File: src/rtl/press_arb_pkg.sv
// press_arb_pkg: shared types and defaults for the press arbiter.
// Optional build macro: PRESS_ARB_DEBOUNCE_EN (see press_edge).
package press_arb_pkg;

  typedef enum logic [1:0] {
    IDLE,
    GRANT,
    COOLDOWN
  } arb_state_t;

  localparam int unsigned C_COOLDOWN = 3;
  localparam int unsigned C_DEBOUNCE = 4;

endpackage

File: src/rtl/press_edge.sv
// press_edge: turns one synchronized key level into a one-cycle press.
// Ports: clk, reset (sync, active-high), key (level), press (event).
// Macro PRESS_ARB_DEBOUNCE_EN: require DEBOUNCE high cycles per press.
module press_edge #(
  parameter int unsigned DEBOUNCE = 4
) (
  input  logic clk,
  input  logic reset,
  input  logic key,
  output logic press
);

`ifdef PRESS_ARB_DEBOUNCE_EN
  localparam int unsigned   DW     = $clog2(DEBOUNCE + 1);
  localparam logic [DW-1:0] DB_MAX = DW'(DEBOUNCE);
  localparam logic [DW-1:0] DB_ARM = DW'(DEBOUNCE - 1);

  logic [DW-1:0] r_cnt;

  // A key held through reset starts saturated, so no press on release.
  always_ff @(posedge clk) begin
    if (reset) begin
      r_cnt <= key ? DB_MAX : '0;
    end else if (!key) begin
      r_cnt <= '0;
    end else if (r_cnt != DB_MAX) begin
      r_cnt <= r_cnt + 1'b1;
    end
  end

  // Fires on the edge where the count reaches DEBOUNCE.
  assign press = key & (r_cnt == DB_ARM);
`else
  logic r_prev;

  // Loaded in reset as well, so a held key yields no press.
  always_ff @(posedge clk) begin
    r_prev <= key;
  end

  assign press = key & ~r_prev;

  // DEBOUNCE only shapes the debounced build.
  if (DEBOUNCE == 0) begin : g_unused_debounce
  end
`endif

endmodule

File: src/rtl/press_arbiter.sv
// press_arbiter: round-robin one-shot grants of a shared move resource.
// Ports: clk, reset, key_sync[N] in; grant[N], grant_valid, grant_id,
// pending[N], busy out (all registered).
// Macro PRESS_ARB_DEBOUNCE_EN: debounced press detection in press_edge.
module press_arbiter #(
  parameter int unsigned N        = 2,
  parameter int unsigned COOLDOWN = press_arb_pkg::C_COOLDOWN,
  parameter int unsigned DEBOUNCE = press_arb_pkg::C_DEBOUNCE
) (
  input  logic                 clk,
  input  logic                 reset,
  input  logic [N-1:0]         key_sync,
  output logic [N-1:0]         grant,
  output logic                 grant_valid,
  output logic [$clog2(N)-1:0] grant_id,
  output logic [N-1:0]         pending,
  output logic                 busy
);
  import press_arb_pkg::*;

  localparam int unsigned IW = $clog2(N);
  localparam int unsigned CW =
    (COOLDOWN > 1) ? $clog2(COOLDOWN) : 1;
  localparam logic [CW-1:0] CD_LOAD =
    (COOLDOWN > 0) ? CW'(COOLDOWN - 1) : '0;
  localparam logic [N-1:0] ONE = N'(1);

  arb_state_t    r_state;
  logic [N-1:0]  r_grant;
  logic [N-1:0]  r_pending;
  logic          r_gv;
  logic          r_busy;
  logic [IW-1:0] r_gid;
  logic [IW-1:0] r_rr;
  logic [CW-1:0] r_cd;

  logic [N-1:0]  w_press;
  logic [N-1:0]  w_win_oh;
  logic [N-1:0]  w_clr;
  logic [N-1:0]  w_pend_nxt;
  logic [IW-1:0] w_win;
  logic [IW-1:0] w_rr_nxt;
  logic          w_take;

  for (genvar i = 0; i < N; i++) begin : g_edge
    press_edge #(
      .DEBOUNCE(DEBOUNCE)
    ) u_edge (
      .clk  (clk),
      .reset(reset),
      .key  (key_sync[i]),
      .press(w_press[i])
    );
  end

  // First set bit at or above ptr, wrapping past N-1 to 0.
  function automatic logic [IW-1:0] rr_pick(
    input logic [N-1:0]  req,
    input logic [IW-1:0] ptr
  );
    logic [IW-1:0] win;
    logic          found;
    int unsigned   idx;
    win   = '0;
    found = 1'b0;
    for (int unsigned k = 0; k < N; k++) begin
      idx = (int'(ptr) + k) % N;
      if (!found && req[idx]) begin
        win   = IW'(idx);
        found = 1'b1;
      end
    end
    return win;
  endfunction

  always_comb begin
    w_win      = rr_pick(r_pending, r_rr);
    w_take     = (r_state == IDLE) && (|r_pending);
    w_win_oh   = ONE << w_win;
    w_clr      = w_take ? w_win_oh : '0;
    // A new press on the granted bit survives the clear.
    w_pend_nxt = (r_pending & ~w_clr) | w_press;
    w_rr_nxt   = (w_win == IW'(N - 1)) ? '0 : w_win + 1'b1;
  end

  always_ff @(posedge clk) begin
    if (reset) begin
      r_state   <= IDLE;
      r_grant   <= '0;
      r_gv      <= 1'b0;
      r_gid     <= '0;
      r_pending <= '0;
      r_busy    <= 1'b0;
      r_rr      <= '0;
      r_cd      <= '0;
    end else begin
      r_pending <= w_pend_nxt;
      unique case (r_state)
        IDLE: begin
          if (w_take) begin
            r_state <= GRANT;
            r_grant <= w_win_oh;
            r_gv    <= 1'b1;
            r_gid   <= w_win;
            r_rr    <= w_rr_nxt;
            r_busy  <= 1'b1;
          end
        end
        GRANT: begin
          r_grant <= '0;
          r_gv    <= 1'b0;
          if (COOLDOWN > 0) begin
            r_state <= press_arb_pkg::COOLDOWN;
            r_cd    <= CD_LOAD;
          end else begin
            r_state <= IDLE;
            r_busy  <= 1'b0;
          end
        end
        press_arb_pkg::COOLDOWN: begin
          if (r_cd == '0) begin
            r_state <= IDLE;
            r_busy  <= 1'b0;
          end else begin
            r_cd <= r_cd - 1'b1;
          end
        end
        default: begin
          r_state <= IDLE;
          r_busy  <= 1'b0;
        end
      endcase
    end
  end

  assign grant       = r_grant;
  assign grant_valid = r_gv;
  assign grant_id    = r_gid;
  assign pending     = r_pending;
  assign busy        = r_busy;

endmodule

File: config.mk
export PLATFORM = asap7
export DESIGN_NAME = press_arbiter
export DESIGN_NICKNAME = d
export VERILOG_FILES = /design/src/rtl/press_arb_pkg.sv /design/src/rtl/press_edge.sv /design/src/rtl/press_arbiter.sv
export SDC_FILE = /design/constraint.sdc
export NUM_CORES = 1
export LEC_CHECK = 0
export CAP_MARGIN = 10
export CORE_AREA = 1 1 5.1 5.3
export CORNER = BC
export CTS_BUF_LIST = BUFx4_ASAP7_75t_R BUFx8_ASAP7_75t_R BUFx16f_ASAP7_75t_R
export DETAILED_ROUTE_END_ITERATION = 7
export DIE_AREA = 0 0 6.1 6.3
export DONT_BUFFER_PORTS = 1
export PLACE_DENSITY = 0.75
export SYNTH_ARGS = -nofsm -noshare
export SYNTH_HDL_FRONTEND = slang
export SYNTH_HIERARCHICAL = 1
export SYNTH_MINIMUM_KEEP_SIZE = 0
export SYNTH_SLANG_ARGS = --single-unit
File: constraint.sdc
# times in ps, capacitances in fF
create_clock -name clk -period 150 [get_ports clk]
set_input_delay 7.5 -clock clk [delete_from_list [all_inputs] [get_ports clk]]
set_output_delay 7.5 -clock clk [all_outputs]
set_load 3 [all_outputs]
==> summary.md, run 1 <==
| Metric | Value |
|---|---|
| Detail Route Antenna Nets | 0 |
| M2 WL | 55 µm |
| Crit-path max FO | 8 |
| Synthesized cell area | around 9.4 µm² |
| Area Overhead vs Synth | 20.4% |
| Final cycle utilization of the critical path | 86.5% |
| # diodes | 0 |
| Most frequent cells in the layout | 14 x DFFHQNx1, 12 x INVx1, 11 x BUFx2 |
| First-pass GRT wire length | 247 µm |
| Worst R2R Setup Slack | 22 ps |
| Syn. warnings | 34 |
| Hold path depth | 4 |
| DRT Pass-1 Iters | 4 |
| Reg-to-reg startpoint | r_state[1] |
| Wirelength per Cell | roughly 1.2 µm |
| Vias in the first global route | 632 |
| Largest family of logic cells by synthesized area | compound AO/OA/AOI/OAI gates |
| CTS tree | done |
| Initial detailed-routing violation count | 4 |
| Max IR drop VDD | 6.63 mV |
| Slew Limit Fails | 0 |
| Synth unique cells | 19 |
| Worst-Margin Slew | roughly 53 ps |
| Routed vias | around 650 |
| Pin count of the biggest net entering global routing | 10 |
| CP Data Arrival Time | 122 ps |
| FP Rows | 15 |
| Xor-xnor portion of the synthesized cell area | roughly 1.7% |
| Yosys top cell by area | DFFHQNx1 |
| M4 routed WL | around 15 µm |
| Final instance area | 11.3 µm² |
| Starting Density | a little under three fifths |
| Adder-Cell Fraction of Synth Area | 0% |
| Part of the power in the clock network | 30.3% |
| Drt via density | 5.57 |
| Hold Startpoint | reset |
| Core area | between 15 and 20 µm² |
| Max-cap violations | 0 |
| Outcome | complete, no violations |
| Setup TNS Final | 0 ps |
| Clk buf depth | 2 |
| Critical setup path kind | flip-flop to output pin |
| Clock Latency Late Sink | ~36 ps |
| Most common cell after layout, fill and taps aside | DFFHQNx1 |
| Relative max-transition margin | 83.6% |
| Total track usage | 5.13% |
| Pwr dens | about 27000 nW/µm² |
| Post-synthesis sequential area ratio | 43.3% |
| Setup violators final | 0 |
| GPL Wtd Cong | 0.466 |
| Critical Path Start Type | flip-flop |
| Min-delay worst type | input port to flip-flop |
| Cell area after placement | between 10 and 15 µm² |
| GRT Residual Overflow | 0 |
| Die area | 38.4 µm² |
| DRC | 0 |
| # resized after CTS | 0 |
| Int Power | between 200 and 250 µW |
| Mean Syn Cell Area | 0.131 µm² |
| Routed length on M3 | around 66 µm |
| Sequential share of power | 52.2% |
| Die H | 6.30 µm |
| I/O pins | 11 |
| # clock sinks | 14 |
| TritonCTS buffer count | 3 |
| Net Count, Synth | 76 |
| Net switching power | 76.4 µW |
| Layout Nets | 93 |
| Worst Hold Endpoint | r_cd[1] |
| IO buf count | 0 |
| Worst-path clk slew | 13 ps |
| Synthesized-area fraction occupied by and/or/nand/nor cells | between 15 and 20% |
| Share of cells above drive strength 1 | 47.1% |
| Max Fclk | approximately 7700 MHz |
| DRT Wirelength | 143 µm |
| Capturing point of the worst reg2reg path | r_state[1] |
| Complex-gate fraction of the synthesized area | 26.0% |
| RSZ-0062 raised after global routing | no |
| Synth Instances | 72 |
| Fin. Hold Viols | 0 |
| H-tree Lvls | 1 |
| Worst r2r path cells | 5 |
| LEAKAGE | 0.00703 µW |
| DIE WIDTH | 6.10 µm |
| HPWL after DPL | 105 µm |
| Worst Skew | 1.22 ps |
| Critical Path End Type | output pin |
| Tmin final | 130 ps |
| Share of the synthesized area in the top cell type | a little over two fifths |
| Yosys reg bits | 14 |
| Combinational Power Share | 17.5% |
| Top cells by area, synth | DFFHQNx1 43%, OA21x2 8.7%, AO21x1 6.5%, INVx1 5.6%, AND2x2 4.6% |
| Clock Tree Root | BUFx4 |
| WP data required | 143 ps |
| Switch share | 25.2% |
==> cell type report <==
class                      instances  area (µm²)
tap                               30       0.875
fill                              90        5.06
sequential                        14        4.08
multi-input combinational         39        4.14
timing repair buffer              15        1.15
clock buffer                       3       0.306
inverter                          16       0.787
==> worst max-delay path by stage <==
| stage | from | end | slack (ps) | depth (start not counted) |
|---|---|---|---|---|
| 3_3_place_gp | pending[1] | grant[0] | 19 | 3 |
| 5_1_grt | pending[1] | pending[1] | 16 | 2 |
| 4_1_cts | pending[1] | pending[1] | 20 | 2 |
| 3_5_place_dp | r_state[1] | busy | 17 | 5 |
| 2_1_floorplan | r_state[0] | busy | 18 | 5 |
| 6_report | pending[1] | pending[1] | 20 | 2 |
==> kinds of logic (layout without fill, tap and decap cells) <==
| family | count (synthesis) | count (layout) |
|---|---|---|
| AO/OA/AOI/OAI | 23 | 23 |
| buffers and inverters | 19 | 34 |
| AND/OR/NAND/NOR | 15 | 15 |
| flip-flops | 14 | 14 |
| XOR/XNOR | 1 | 1 |
==> metrics by stage <==
stage / util (%) / hold WS [ps] / power [µW] / cells / setup slack [ps]
after detailed placement: 62.4 / -1.62 / 208 / 103 / 17.0
final: 69.2 / 3.81 / 303 / 117 / 20.2
after global routing: 69.2 / 4.02 / 311 / 117 / 15.6
after floorplan: - / -1.70 / 205 / 72 / 18.3
after global placement: 62.4 / -1.63 / 208 / 103 / 19.2
after CTS: 69.2 / 3.36 / 302 / 117 / 20.0
==> layer usage <==
metal | GRT usage [%] | part of all wire [%]
M6 | 0 | 0
M4 | 2.52 | 10
M7 | 0 | 0
M2 | 11.1 | 38
M5 | 2.50 | 4.2
M3 | 9.28 | 46
==> cell usage after synthesis, drive strengths merged <==
cell type,count
NAND2,1
INV,16
AOI21,1
DFFHQN,14
OA21,8
OR2,1
OA211,1
AO32,3
XNOR2,1
AND4,3
AO221,3
BUF,3
AO21,7
AND2,7
NOR2,3
==> critical path, cell delays in order (launching register included) <==
cell and delay [ps]:
DFFHQNx1 57, INVx2 12, BUFx3 17
==> state kept, by name, indices dropped and copies added, names as in the netlist <==
signal	count
busy	1
g_edge.u_edge/r_prev	2
grant	2
grant_id	1
grant_valid	1
pending	2
r_cd	2
r_rr	1
r_state	2
==> power groups by stage <==
stage	registers (µW)	logic [µW]	clock network [µW]
2_1_floorplan	161	43.7	0
3_3_place_gp	162	45.4	0
3_5_place_dp	162	45.6	0
4_1_cts	158	52.9	91.4
5_1_grt	159	55.3	96.9
6_report	158	52.9	91.7
==> what timing repair did <==
action	CTS	global route
hold buffers	11	0
hold endpoints to repair	14	0
setup buffers	0	0
Note: power is estimated with default switching activity, not from simulation.
==> inputs of run 2 (changes only) <==
ABC_AREA = 1   (was default)
CORE_AREA = 1.2 1.2 5.3 5.5   (was 1 1 5.1 5.3)
DIE_AREA = 0 0 6.5 6.7   (was 0 0 6.1 6.3)
PLACE_DENSITY = 0.76   (was 0.75)
==> run 2 against run 1 <==
Compared with the run above: routed wire length down 11%; register-to-register slack worse by 7 ps; via count decreased by 11%; cell count did not move; critical path type is now flip-flop to flip-flop; total power up 2.1%; clock power is 1% lower; sequential power is essentially flat; hold slack worse by 0.50 ps.
==> summary.md, run 2 <==
| Metric | Value |
|---|---|
| Min-delay worst type | input port to flip-flop |
| CP cell instances | INVx1 > NOR2x1 > AOI21x1 > NAND2x1 > AOI21x1 |
| Max IR drop VDD | 5.72 mV (-14%) |
| CP Data Arrival Time | 162 ps (+40 ps) |
| Setup violators final | 0 (unchanged) |
| Max-cap violations | 0 (unchanged) |
| GRT Residual Overflow | 0 (unchanged) |
| Top cells by area, synth | DFFHQNx1 43%, AOI21x1 14%, NAND2x1 11%, INVx1 6.5%, NOR2x1 5.6% |
| DRC | 0 (unchanged) |
| DIE WIDTH | 6.50 µm (+6.6%) |
| DRT Pass-1 Iters | 2 (-2) |
| Routed vias | 581 (-11%) |
| FP Rows | 15 (unchanged) |
| Detail Route Antenna Nets | 0 (unchanged) |
| Clock Latency Late Sink | 36 ps (about the same) |
| Worst R2R Setup Slack | 15 ps (-7 ps) |
| DRT Wirelength | 127 µm (-11%) |
| Mean Syn Cell Area | 0.127 µm² (-2.6%) |
| Commonest cells in the synthesized netlist | 14 x DFFHQNx1, 14 x INVx1, 12 x NAND2x1 |
| Total track usage | 4.46% (-0.66 points) |
| # diodes | 0 (unchanged) |
| Share of cells above drive strength 1 | 26.4% (-21 points) |
| Hold_ws | 3.31 ps (-0.500 ps) |
| Post-CTS Setup Bufs | 0 (unchanged) |
| Share of the synthesized area in the top cell type | 43.3% (-0.067 points) |
| Most used DFF post-synth | DFFHQNx1 |
| Syn. warnings | 34 (unchanged) |
| Placed cells | 103 (unchanged) |
| Max Fclk | 7390 MHz (-4.1%) |
| Setup TNS Final | 0 ps (unchanged) |
| Net Count, Synth | 78 (+2.6%) |
| Synth unique cells | 15 (-4) |
| Worst-path clk slew | 13 ps (about the same) |
| Hold path depth | 3 (-1) |
| Setup WS pre-CTS | 12.7 ps (-4.35 ps) |
| Critical setup path kind | flip-flop to flip-flop |
| Critical Path End Type | flip-flop |
| Asr flop ratio synth | 0% (unchanged) |
| M2 Use GR | 8.67% (-2.4 points) |
| Die H | 6.70 µm (+6.3%) |
| Yosys reg bits | 14 (unchanged) |
| Outcome | complete, no violations |
| Critical Path Start Type | flip-flop |
| Capturing point of the worst reg2reg path | r_cd[0] |
| Crit-path max FO | 4 (-4) |
| Worst r2r path cells | 5 (unchanged) |
| Hold Startpoint | reset |
| Worst Hold Endpoint | r_cd[1] |
| Area Overhead vs Synth | 19.6% |
| GPL Wtd Cong | 0.487 (+4.5%) |
| WP data required | 177 ps (+34 ps) |
| First-pass GRT wire length | 243 µm (-1.6%) |
| FF/Latch Area | 4.08 µm² (unchanged) |
| Reg-to-reg startpoint | r_state[0] |
| Final core occ | 68.8% (-0.36 points) |
| Busiest grt layer | M3 |
| Area of the multi-input gates | 4.39 µm² (+6.0%) |
| Worst Skew | 1.15 ps (-0.0689 ps) |
| Clock Tree Root | BUFx4 |
| Final Non-Filler Cells | 117 (unchanged) |
| Worst setup path startpoint | r_state[0] |
| Initial detailed-routing violation count | 7 (+3) |
| Slowest cell on crit path | DFFHQNx1 |
| Post-synthesis sequential area ratio | 43.3% (-0.067 points) |
| Final setup margin | 14.7 ps (-5.51 ps) |
| CTS tree | done |
| Slew Limit Fails | 0 (unchanged) |
| Drt via density | 4.97 (-11%) |
| I/O pins | 11 (unchanged) |
| Vias in the first global route | 601 (-4.9%) |
| M4 Use GR | 2.13% (-0.39 points) |
| Max stage delay on crit path | 51 ps (-6 ps) |
| Synth Instances | 74 (+2.8%) |
| Synthesized cell area | 9.43 µm² (+0.15%) |
| IO buf count | 0 (unchanged) |
| Starting Density | 57.5% (+0.085 points) |
| Fin. Hold Viols | 0 (unchanged) |
| Most Frequent Cell on Critical Path | AOI21x1 |
| M3 Use GR | 8.69% (-0.59 points) |
| H-tree Lvls | 1 (unchanged) |
| HPWL after DPL | 102 µm (-2.7%) |
| LEAKAGE | 0.00649 µW (-7.6%) |
| Core area | 16.4 µm² (unchanged) |
| Final cycle utilization of the critical path | 90.2% (+3.7 points) |
| Pwr dens | 27400 nW/µm² (+2.6%) |
| Relative max-transition margin | 83.5% (-0.091 points) |
| Worst-Margin Slew | 52.9 ps (+0.292 ps) |
| Die area | 43.6 µm² (+13%) |
| # clock sinks | 14 (unchanged) |
| Fillcell total | 85 (-5.6%) |
| Tmin final | 135 ps (+5.51 ps) |
| RSZ-0062 raised after global routing | no |
| Most frequent cells in the layout | 14 x INVx1, 14 x DFFHQNx1, 12 x NAND2x1 |
| Yosys top cell by area | DFFHQNx1 |
| Clk buf depth | 2 (unchanged) |
| TritonCTS buffer count | 3 (unchanged) |
| Layout Nets | 93 (unchanged) |
| Pin count of the biggest net entering global routing | 12 (+2) |
| Wirelength per Cell | 1.09 µm (-11%) |
## run 2: power by group
part / switching (µW) / internal (µW) / leakage [µW]
registers: 7.60 / 153 / 0.00226
clock network: 42.8 / 48.0 / 0.000228
logic: 36.3 / 21.8 / 0.00400
## run 2: layer usage
metal / vias up / wire, µm
M7: - / 0
M6: 0 / 0
M5: 0 / 6
M4: 9 / 11
M3: 20 / 59
M2: 301 / 49
M1: 251 / -
## run 2: how the worst max path moves through the flow
stage | to | cells after the start
finish | r_cd[0] | 5
global route | r_cd[0] | 5
CTS | r_cd[0] | 5
detailed placement | r_cd[0] | 5
global placement | r_cd[0] | 5
floorplan | r_cd[0] | 5
## run 2: cell type report
type,count,share of cell area (%)
Tap cell,30,7.75
Sequential cell,14,36.2
Clock buffer,3,2.71
Inverter,16,6.59
Multi-Input combinational cell,42,38.9
Timing Repair Buffer,12,7.88
## run 2: cells by family (layout without fill, tap and decap cells)
logic type / count (synthesis) / in the layout / synth area share [%]
buffers and inverters: 18 / 31 / 10.2
AND/OR/NAND/NOR: 23 / 23 / 24.1
AO/OA/AOI/OAI: 19 / 19 / 22.4
flip-flops: 14 / 14 / 43.3
## run 2: worst max-delay path, delay by kind of cell, from the launching register on
kind | cells | cell delay, ps
flops | 1 | 51
compound gates | 2 | 25
buf+inv | 1 | 25
simple gates | 2 | 24
## run 2: through the flow
step	total power (µW)	area (µm²)
floorplan	213	9.43
global placement	213	10.2
detailed placement	214	10.2
CTS	310	11.3
global route	318	11.3
finish	309	11.3
## run 2: what timing repair did
action	4_1_cts	5_1_grt
hold buffers	11	0
endpoints found under the hold margin	14	0
resized for setup	0	0
==> inputs of run 3 (changes only) <==
REMOVE_ABC_BUFFERS = 1   (was default)
==> run 3 against run 2 <==
Compared with the run above: sequential share of layout area is 0.47 points lower; routed wire length is 6.3% higher; die area stayed put; cell count is 0.85% higher; total power is 11% higher; sequential power hardly changed; non-clock buffer count stayed put; highest routed layer unchanged.
==> summary.md, run 3 (synthesized netlist as in run 2, its figures left out) <==
| Metric | Value |
|---|---|
| Setup WS pre-CTS | 13.6 ps (+0.904 ps) |
| IO buf count | 0 (unchanged) |
| Detail Route Antenna Nets | 0 (unchanged) |
| Total track usage | 4.29% (-0.17 points) |
| Drt via density | 5.14 (+3.6%) |
| Pwr dens | 29900 nW/µm² (+9.2%) |
| Critical setup path kind | flip-flop to flip-flop |
| Final cycle utilization of the critical path | 96.2% (+6.0 points) |
| Slew Limit Fails | 0 (unchanged) |
| Setup violators final | 0 (unchanged) |
| Starting Density | 57.5% (unchanged) |
| FF/Latch Area | 4.10 µm² (+0.36%) |
| Clock Tree Root | BUFx4 |
| CTS tree | done |
| Max Fclk | 6930 MHz (-6.2%) |
| Relative max-transition margin | 83.5% (about the same) |
| Worst-path clk slew | 14 ps (about the same) |
| LEAKAGE | 0.00670 µW (+3.2%) |
| Fin. Hold Viols | 0 (unchanged) |
| # clock sinks | 14 (unchanged) |
| GPL Wtd Cong | 0.460 (-5.6%) |
| Critical Path Start Type | flip-flop |
| H-tree Lvls | 1 (unchanged) |
| DRT Wirelength | 135 µm (+6.3%) |
| Most common cell after layout, fill and taps aside | INVx1 |
| Routed vias | 607 (+4.5%) |
| First-pass GRT wire length | 237 µm (-2.5%) |
| GRT Residual Overflow | 0 (unchanged) |
| DRT Pass-1 Iters | 1 (-1) |
| Worst-Margin Slew | 52.7 ps (-0.218 ps) |
| Area Overhead vs Synth | 21.6% |
| Clk buf depth | 2 (unchanged) |
| DRC | 0 (unchanged) |
| Max-cap violations | 0 (unchanged) |
| Crit-path max FO | 4 (unchanged) |
| Core area | 16.4 µm² (unchanged) |
| Die H | 6.70 µm (unchanged) |
| Die area | 43.6 µm² (unchanged) |
| Critical Path End Type | flip-flop |
| Post-CTS Setup Bufs | 0 (unchanged) |
| Min-delay worst type | input port to flip-flop |
| # diodes | 0 (unchanged) |
| Wirelength per Cell | 1.14 µm (+5.4%) |
| DIE WIDTH | 6.50 µm (unchanged) |
| FP Rows | 15 (unchanged) |
| Outcome | complete, no violations |
| Initial detailed-routing violation count | 0 (-7) |
| Final setup margin | 5.77 ps (-8.95 ps) |
| Worst Skew | 1.16 ps (+0.00266 ps) |
| TritonCTS buffer count | 3 (unchanged) |
| Layout Nets | 93 (unchanged) |
| Fillcell total | 84 (-1.2%) |
| Area of the multi-input gates | 4.39 µm² (unchanged) |
| I/O pins | 11 (unchanged) |
| WP data required | 181 ps (+4 ps) |
| Most frequent cells in the layout | 14 x INVx1, 13 x DFFHQNx1, 12 x NAND2x1 |
| CP Data Arrival Time | 175 ps (+13 ps) |
| Tmin final | 144 ps (+8.95 ps) |
| Share of cells above drive strength 1 | 28.4% (+2.0 points) |
| Clock Latency Late Sink | 37 ps (about the same) |
| Hold_ws | 1.56 ps (-1.76 ps) |
| HPWL after DPL | 96.3 µm (-5.5%) |
| Max IR drop VDD | 6.20 mV (+8.4%) |
| Pin count of the biggest net entering global routing | 12 (unchanged) |
| Vias in the first global route | 610 (+1.5%) |
## run 3: report_power, final
group / internal, µW / switching, µW / total (µW) / leakage [µW]
Sequential: 153 / 7.47 / 160 / 0.00230
Combinational: 21.4 / 36.4 / 57.8 / 0.00402
Clock: 77.6 / 47.5 / 125 / 0.000381
Total: 252 / 91.4 / 343 / 0.00670
## run 3: routing by layer
layer	vias up	wire [µm]	track usage (%)	share of wire, %
M1	253	-	-	-
M2	309	50	8.56	37
M3	34	66	8.31	49
M4	11	13	2.33	9.6
M5	0	5	1.85	3.7
M6	0	0	0	0
M7	-	0	0	0
## run 3: path summary, 6_finish.rpt
| check | depth (start not counted) | from | slack [ps] | endpoint |
|---|---|---|---|---|
| worst min-delay path | 3 | reset | 2 | r_cd[1] |
| worst max register to register | 6 | r_state[0] | 6 | r_cd[0] |
| worst max-delay path | 6 | r_state[0] | 6 | r_cd[0] |
| worst min register to register | 2 | grant_id | 46 | grant_id |
## run 3: worst max-delay path, stage by stage, from the launching register on
cell      delay (ps)
DFFHQNx2          51
INVx1             22
NOR2x1            15
AOI21x1           16
NAND2x1            9
AOI21x1            9
BUFx2             15
## run 3: timing repair
action                                  in CTS  in global routing
gates resized for setup                      0                  1
endpoints found under the setup margin       0                  1
hold buffers                                11                  0
endpoints found under the hold margin       14                  0
## run 3: metrics by stage
step	TNS [ps]	instance area [µm²]	power, µW	instances	utilization (%)
final	0	11.5	343	118	70.0
after global routing	-0.214	11.5	353	118	70.0
after CTS	0	11.5	343	118	69.9
after detailed placement	0	10.2	213	103	62.0
after global placement	0	10.2	213	103	62.0
after floorplan	0	9.21	209	72	-
## run 3: area by class of cell
cell class / instances / area share [%]
Clock buffer: 4 / 4.19
Inverter: 16 / 6.48
Multi-Input combinational cell: 42 / 38.2
Sequential cell: 14 / 35.7
Tap cell: 30 / 7.62
Timing Repair Buffer: 12 / 7.75
